==> src/rtl/countdown_ms.sv <==
// Programmable millisecond countdown timer: load a ms value, start, decrements once per ms, flags expiry.
// Latency: all outputs registered, one cycle after the controlling input; no backpressure (strobes always accepted).
// Control priority per cycle is load > pause > start > prescaler tick.
module countdown_ms #(
    parameter int CLK_PER_MS = 100000,
    parameter int MS_W       = 11
) (
    input  logic            clk,
    input  logic            rst_n,
    input  logic            load,
    input  logic [MS_W-1:0] load_ms,
    input  logic            start,
    input  logic            pause,
    output logic [MS_W-1:0] ms_remaining,
    output logic            running,
    output logic            expired,
    output logic            done
);

    localparam int              PS_W    = $clog2(CLK_PER_MS);
    localparam logic [PS_W-1:0] PS_LAST = PS_W'(CLK_PER_MS - 1);

    typedef enum logic [1:0] {IDLE, RUN, PAUSED, EXPIRED} state_t;

    state_t          state, state_nxt;
    logic [PS_W-1:0] prescaler, prescaler_nxt;
    logic [MS_W-1:0] ms_nxt;
    logic            running_nxt, expired_nxt, done_nxt;

    always_ff @(posedge clk or negedge rst_n) begin
        if (!rst_n) begin
            state        <= IDLE;
            prescaler    <= '0;
            ms_remaining <= '0;
            running      <= 1'b0;
            expired      <= 1'b0;
            done         <= 1'b0;
        end else begin
            state        <= state_nxt;
            prescaler    <= prescaler_nxt;
            ms_remaining <= ms_nxt;
            running      <= running_nxt;
            expired      <= expired_nxt;
            done         <= done_nxt;
        end
    end

    always_comb begin
        state_nxt     = state;
        prescaler_nxt = prescaler;
        ms_nxt        = ms_remaining;
        if (load) begin
            // load overrides everything, including a tick due this cycle
            state_nxt     = IDLE;
            prescaler_nxt = '0;
            ms_nxt        = load_ms;
        end else begin
            case (state)
                IDLE: begin
                    if (start) begin
                        state_nxt = (ms_remaining == '0) ? EXPIRED : RUN;
                    end
                end
                RUN: begin
                    if (pause) begin
                        state_nxt = PAUSED;
                    end else if (prescaler == PS_LAST) begin
                        prescaler_nxt = '0;
                        if (ms_remaining <= MS_W'(1)) begin
                            ms_nxt    = '0;
                            state_nxt = EXPIRED;
                        end else begin
                            ms_nxt = ms_remaining - 1'b1;
                        end
                    end else begin
                        prescaler_nxt = prescaler + 1'b1;
                    end
                end
                PAUSED: begin
                    // prescaler stays frozen so resumed run time adds up exactly
                    if (!pause && start) begin
                        state_nxt = RUN;
                    end
                end
                EXPIRED: begin
                    prescaler_nxt = '0;
                    ms_nxt        = '0;
                end
            endcase
        end
    end

    always_comb begin
        running_nxt = (state_nxt == RUN);
        expired_nxt = (state_nxt == EXPIRED);
        done_nxt    = (state_nxt == EXPIRED) && (state != EXPIRED);
    end

endmodule
==> config.mk <==
export PLATFORM = ihp-sg13g2
export DESIGN_NAME = countdown_ms
export DESIGN_NICKNAME = d
export VERILOG_FILES = /design/src/rtl/countdown_ms.sv
export SDC_FILE = /design/constraint.sdc
export NUM_CORES = 1
export LEC_CHECK = 0
export BUFFER_PORTS_ARGS = -buffer_cell sg13g2_buf_2
export CAP_MARGIN = 10
export CORE_AREA = 22 22 101 104
export CTS_CLUSTER_SIZE = 6
export DETAILED_ROUTE_END_ITERATION = 7
export DIE_AREA = 0 0 123 126
export GPL_ROUTABILITY_DRIVEN = 0
export MAX_ROUTING_LAYER = Metal4
export PLACE_DENSITY = 0.9
export SLEW_MARGIN = 20
export SYNTH_ARGS = -nofsm -noshare
export SYNTH_HDL_FRONTEND = slang
export SYNTH_SLANG_ARGS = --single-unit
==> constraint.sdc <==
create_clock -name clk -period 1.35 [get_ports clk]
set_input_delay 0.0675 -clock clk [delete_from_list [all_inputs] [get_ports clk]]
set_output_delay 0.0675 -clock clk [all_outputs]
set_load 0.03 [all_outputs]
==> results of run 1 <==
-- layout by cell type, fill, tap and decap left out, types with 2 or more instances in the layout --
cell,synthesis,final
dfrbpq_1,33,33
buf_2,3,32
nor2_1,22,22
nor3_1,22,22
o21ai_1,20,20
buf_1,4,19
inv_1,8,15
nand2_1,11,11
a22oi_1,10,10
and2_1,9,9
buf_4,2,9
a21oi_1,7,7
xor2_1,7,7
xnor2_1,7,7
nor2b_1,6,6
nand4_1,6,6
or2_1,5,5
or3_1,4,4
nor4_2,4,4
nand3_1,4,4
nand2b_1,3,3
nor4_1,3,3
a221oi_1,2,2
-- logic make-up (layout without fill, tap and decap cells) --
| kind of cell | Yosys count | in the layout |
|---|---|---|
| xor+xnor | 14 | 14 |
| flops | 33 | 33 |
| buf+inv | 18 | 75 |
| simple gates | 105 | 105 |
| compound gates | 41 | 41 |
-- layer usage --
| layer | share of wire | vias up | track usage |
|---|---|---|---|
| Metal4 | 0.046 | 0 | 0 |
| Metal1 | - | 880 | - |
| Metal5 | 0 | - | - |
| Metal2 | 0.56 | 754 | 0.168 |
| Metal3 | 0.39 | 54 | 0.0828 |
-- worst reg2reg max path: stages, from the launching register on --
cell,delay (ns)
dfrbpq_1,0.23
nand3_1,0.21
buf_1,0.13
or2_1,0.19
or3_1,0.20
a221oi_1,0.15
nor3_1,0.06
-- metrics by stage --
stage          power (mW)  area (um^2)  cells  utilization
3_5_place_dp         1.80         3670    248        0.588
6_report             2.29         3870    268        0.620
3_3_place_gp         1.79         3670    248        0.588
2_1_floorplan        1.67         3380    211            -
5_1_grt              2.38         3870    268        0.620
4_1_cts              2.30         3840    264        0.615
-- final cells by class --
type / count / share of cell area
repair buffers: 51 / 0.111
clock inverters: 7 / 0.00984
flip-flops and latches: 33 / 0.418
multi-input cells: 160 / 0.417
clock buffers: 9 / 0.0337
inverters: 8 / 0.0112
-- power groups by stage --
| stage | clock (mW) | sequential [mW] | combinational [mW] |
|---|---|---|---|
| after global placement | 0 | 1.48 | 0.316 |
| after floorplan | 0 | 1.53 | 0.144 |
| final | 0.501 | 1.47 | 0.324 |
| after CTS | 0.512 | 1.46 | 0.322 |
| after detailed placement | 0 | 1.48 | 0.321 |
| after global routing | 0.550 | 1.47 | 0.357 |
-- repair_timing --
action                     in CTS  in global routing
resized for setup               0                  0
hold endpoints to repair        0                  0
setup buffers                   0                  4
setup endpoints to repair       0                  8
-- registers in the layout, indices dropped and copies added (netlist names) --
register / count
ms_remaining: 11
running: 1
prescaler: 17
done: 1
expired: 1
state: 2
-- final timing paths --
check | cells after the start | slack (ns) | endpoint | startpoint
max | 6 | 0.05 | prescaler[16]$_DFFE_PN0P_ | prescaler[0]$_DFFE_PN0P_
min | 2 | 0.02 | state[1]$_DFF_PN0_ | load
max reg2reg | 6 | 0.05 | prescaler[16]$_DFFE_PN0P_ | prescaler[0]$_DFFE_PN0P_
min reg2reg | 2 | 0.31 | prescaler[16]$_DFFE_PN0P_ | prescaler[16]$_DFFE_PN0P_
max in group asynchronous | 2 | 0.96 | prescaler[16]$_DFFE_PN0P_ | rst_n
min in group asynchronous | 1 | 0.08 | prescaler[0]$_DFFE_PN0P_ | rst_n
==> results.txt, run 1 <==
Final min period -> 1.30 ns
Drt pass-1 iters -> 4
Post-Syn Area -> 3380 um^2
DRT Metal2 WL -> 3580 um
Number of DRC markers in iteration 0 -> 119
Post-Syn Instances -> 211
Die Wd -> 123 um
Critical Path Sink Type -> register
Antenna violations before repair -> 0
Top cells by area, synth -> dfrbpq_1 48%, nor3_1 5.9%, o21ai_1 5.4%, nor2_1 4.7%, a22oi_1 3.2%
Longest Clk Path Bufs -> 2
Top FF cell, synth -> dfrbpq_1
Share of layout cells above drive strength 1 -> 0.183
Achievable Freq -> 771 MHz
Relative slew slack -> 0.904
Synth Net Count -> 227
GR Overflow Total -> 0
Clock sink total -> 33
HP Class -> primary input to register
P_leak -> 164 nW
CP bufs+invs -> 1
Final Hold Slack -> 0.0243 ns
Metal4 wire len -> 296 um
Worst path max stage delay -> 0.23 ns
Starting Density -> 0.542
Clock Latency Late Sink -> 0.23 ns
Comb pwr share -> 0.142
Post-synth top cells -> 33 x dfrbpq_1, 22 x nor2_1, 22 x nor3_1
Vias after detailed routing -> 1688
Clock Skew -> 0.00615 ns
Fillers -> 341
Worst EP arrival -> 1.40 ns
Maxcap violations -> 0
Internal -> 1.79 mW
Core area -> 6250 um^2
Post-layout net count -> 279
Actual slew at the worst max-slew pin -> 0.240 ns
Hold-fix buffers at CTS -> 0
Crit start category -> register
FP Rows -> 21
Area occupied by multi-input gates -> 1610 um^2
Pins over their fanout limit -> 0
TritonCTS clock tree -> built
Complex-gate fraction of the synthesized area -> 0.121
Net Sw Power -> 501 uW
Register area -> 1620 um^2
Synth top area share -> 0.478
Distinct cell type count of the synthesized netlist -> 32
Final setup TNS -> 0 ns
DRC -> 0
Vias per inst -> 6.30
Setup Crit Path Kind -> register to register
Drt total wl -> 6400 um
Sequential share of the synthesized area -> 0.478
Switching fraction of total power -> 0.218
Total CTS buffers -> 9
CP cell instances -> nand3_1 -> buf_1 -> or2_1 -> or3_1 -> a221oi_1 -> nor3_1
Sequential cell fraction of total power -> 0.640
Top cell type by total area after synthesis -> dfrbpq_1
Via count of the first global-routing pass -> 1670
Post-synthesis xor/xnor area fraction -> 0.0601
Port Buffer Count -> 29
Die H -> 126 um
Final WS setup -> 0.0537 ns
GR Util All Layers -> 0.0836
Clock Power Share -> 0.219
P&R area growth vs syn -> 14.4%
Most common cell in the netlist -> dfrbpq_1
DR WL Metal3 -> 2520 um
Yosys Warn Count -> 1
Period utilisation layout -> 0.960
Pwr dens -> 592 nW/um^2
Peak supply drop -> 3.45 mV
Post-synthesis mux area share -> 0
Max-slew violation count -> 0
Pin count of the biggest net entering global routing -> 9
Clk root buf -> buf_4
Largest family of logic cells by synthesized area -> simple AND/OR/NAND/NOR gates
Worst path slowest cell -> dfrbpq_1
Syn avg cell area -> 16.0 um^2
Setup Slack @ Placement -> 0.0944 ns
Crit-path max FO -> 8
Simple-Gate Fraction of Synth Area -> 0.296
Final hold violations -> 0
Ant. Diodes -> 0
HPWL after DPL -> 4860 um
Clock-pin slew on the worst setup and hold paths -> 0.04 ns
H-tree depth -> 3
Final setup fails -> 0
Io pins -> 30
Critical Path RT -> 1.45 ns
Crit-path leading delay family -> simple AND/OR/NAND/NOR gates
# Taps -> 0
Status -> finished, final reports clean
WL per Instance -> 23.9 um
Post-route antenna net violation count -> 0
Seq cells post-synth -> 33
Die Area -> 15500 um^2
First-pass GRT wire length -> 10400 um
Power figures use the tool's default switching activity.
==> inputs of run 2 (changes only) <==
--- a/config.mk
+++ b/config.mk
@@ -7,13 +7,13 @@
 export LEC_CHECK = 0
 export BUFFER_PORTS_ARGS = -buffer_cell sg13g2_buf_2
 export CAP_MARGIN = 10
-export CORE_AREA = 22 22 101 104
+export CORE_AREA = 18 18 98 101
 export CTS_CLUSTER_SIZE = 6
 export DETAILED_ROUTE_END_ITERATION = 7
-export DIE_AREA = 0 0 123 126
+export DIE_AREA = 0 0 116 119
 export GPL_ROUTABILITY_DRIVEN = 0
 export MAX_ROUTING_LAYER = Metal4
-export PLACE_DENSITY = 0.9
+export PLACE_DENSITY = 0.88
 export SLEW_MARGIN = 20
 export SYNTH_ARGS = -nofsm -noshare
 export SYNTH_HDL_FRONTEND = slang
==> run 2 against run 1 <==
Net effect:
- register-to-register slack improved by 0.05 ns
- critical path depth is the same
- clock power fell by 2%
- cell area rose by 0.28%
- final cell count is the same
- clock skew grew 0.0030 ns
- non-clock buffer count unchanged
- critical path type unchanged
- largest power group unchanged
- highest routed layer unchanged
==> results.txt, run 2 (synthesis results as in run 1) <==
Status -> finished, final reports clean
Post-route antenna net violation count -> 0
Final setup fails -> 0
Worst R2R Path Depth -> 6
Io pins -> 30
DRT Metal2 WL -> 3570 um
Vias per inst -> 6.19
Starting Density -> 0.535
Setup Slack @ Placement -> 0.0298 ns
Top Metal Used -> Metal4
Top flop regs -> prescaler x17, ms_remaining x11, state x2
Crit start category -> register
Core area -> 6330 um^2
FP Rows -> 21
Post-layout net count -> 279
Via count of the first global-routing pass -> 1611
Fillers -> 333
Critical Path Sink Type -> register
Commonest non-fill, non-tap cell in the layout -> dfrbpq_1
Hold path endpoint -> state[1]$_DFF_PN0_
Die Area -> 13800 um^2
Final hold violations -> 0
Hold_sp -> load
Power Total -> 2.28 mW
Final min period -> 1.25 ns
Commonest non-fill, non-tap cells in the layout -> 33 x dfrbpq_1, 32 x buf_2, 22 x nor2_1, 22 x nor3_1, 20 x o21ai_1
P_leak -> 173 nW
HPWL after DPL -> 4650 um
Crit-path leading delay family -> simple AND/OR/NAND/NOR gates
Pin count of the biggest net entering global routing -> 9
Crit-path max FO -> 5
Worst reg2reg startpoint -> prescaler[0]$_DFFE_PN0P_
Worst path max stage delay -> 0.23 ns
DR WL Metal3 -> 2350 um
Maxcap violations -> 0
Port Buffer Count -> 29
Hold-fix buffers at CTS -> 0
Final setup TNS -> 0 ns
Achievable Freq -> 800 MHz
First-pass GRT wire length -> 9750 um
Clk root buf -> buf_4
Actual slew at the worst max-slew pin -> 0.240 ns
Clock Skew -> 0.00916 ns
Worst path slowest cell -> dfrbpq_1
Longest Clk Path Bufs -> 2
Total CTS buffers -> 9
WL per Instance -> 22.9 um
Antenna violations before repair -> 0
HP Class -> primary input to register
CP cell instances -> nand3_1 -> buf_1 -> nor3_1 -> nand4_1 -> xor2_1 -> nor2_1
Clock Latency Late Sink -> 0.22 ns
H-tree depth -> 3
Clock sink total -> 33
Die Wd -> 116 um
Share of layout cells above drive strength 1 -> 0.187
Drt total wl -> 6130 um
P&R area growth vs syn -> 14.7%
Hold Crit Depth -> 2
Worst EP arrival -> 1.34 ns
Pwr dens -> 588 nW/um^2
DRC -> 0
Relative slew slack -> 0.904
Critical Path RT -> 1.44 ns
Pins over their fanout limit -> 0
Drt pass-1 iters -> 4
Clock-pin slew on the worst setup and hold paths -> 0.04 ns
Setup Crit Path Kind -> register to register
Die H -> 119 um
Top reg by flops -> prescaler
Crit. Startpoint -> prescaler[0]$_DFFE_PN0P_
Final WS setup -> 0.0995 ns
Max-slew violation count -> 0
Ant. Diodes -> 0
Metal4 wire len -> 206 um
TritonCTS clock tree -> built
GR Util All Layers -> 0.0879
CP bufs+invs -> 1
GR Overflow Total -> 0
R2r setup slk -> 0.1 ns
Number of DRC markers in iteration 0 -> 154
Vias after detailed routing -> 1658
# Taps -> 0
Peak supply drop -> 3.51 mV
Max reg flops -> 17
Period utilisation layout -> 0.926
Worst r2r dst -> prescaler[8]$_DFFE_PN0P_
RSZ-0062 raised after global routing -> no
run 2: stage by stage:
stage / instance area, um^2 / utilization / hold slack (ns) / cells
after floorplan: 3380 / - / 0.149 / 211
after detailed placement: 3670 / 0.580 / 0.248 / 247
after global placement: 3670 / 0.580 / 0.252 / 247
final: 3880 / 0.614 / 0.0274 / 268
after global routing: 3880 / 0.614 / 0.0142 / 268
after CTS: 3840 / 0.606 / 0.0226 / 263
run 2: worst max path at each step:
stage / to / slack, ns / cells after the start
after global routing: prescaler[8]$_DFFE_PN0P_ / 0.0006 / 6
final: prescaler[8]$_DFFE_PN0P_ / 0.1 / 6
after global placement: ms_remaining[2]$_DFFE_PN0P_ / 0.12 / 6
after CTS: ms_remaining[3]$_DFFE_PN0P_ / 0.02 / 6
after floorplan: ms_remaining[0]$_DFFE_PN0P_ / 0.18 / 6
after detailed placement: ms_remaining[3]$_DFFE_PN0P_ / 0.03 / 6
run 2: per-layer routing:
metal	track usage	vias to the layer above
Metal1	-	878
Metal2	0.180	730
Metal3	0.0836	50
Metal4	0.00140	0
Metal5	-	-
run 2: where the power goes:
part           total (mW)  internal [mW]  switching (mW)
sequential           1.47           1.41          0.0556
clock               0.491          0.259           0.232
combinational       0.321          0.116           0.204
total                2.28           1.79           0.491
run 2: what timing repair did:
action                                  in CTS  in global routing
endpoints found under the setup margin       0                  9
setup buffers                                0                  5
endpoints found under the hold margin        0                  0
resized for setup                            0                  1
run 2: final cells by class:
| class | instances | area (um^2) | share of cell area |
|---|---|---|---|
| multi-input cells | 160 | 1630 | 0.419 |
| repair buffers | 51 | 428 | 0.110 |
| inverters | 8 | 43.5 | 0.0112 |
| flip-flops and latches | 33 | 1620 | 0.416 |
| clock buffers | 9 | 131 | 0.0336 |
| clock inverters | 7 | 38.1 | 0.00981 |
run 2: worst reg2reg max path: stages (launching register included):
cell	delay, ns
dfrbpq_1	0.23
nand3_1	0.18
buf_1	0.13
nor3_1	0.23
nand4_1	0.18
xor2_1	0.13
nor2_1	0.06
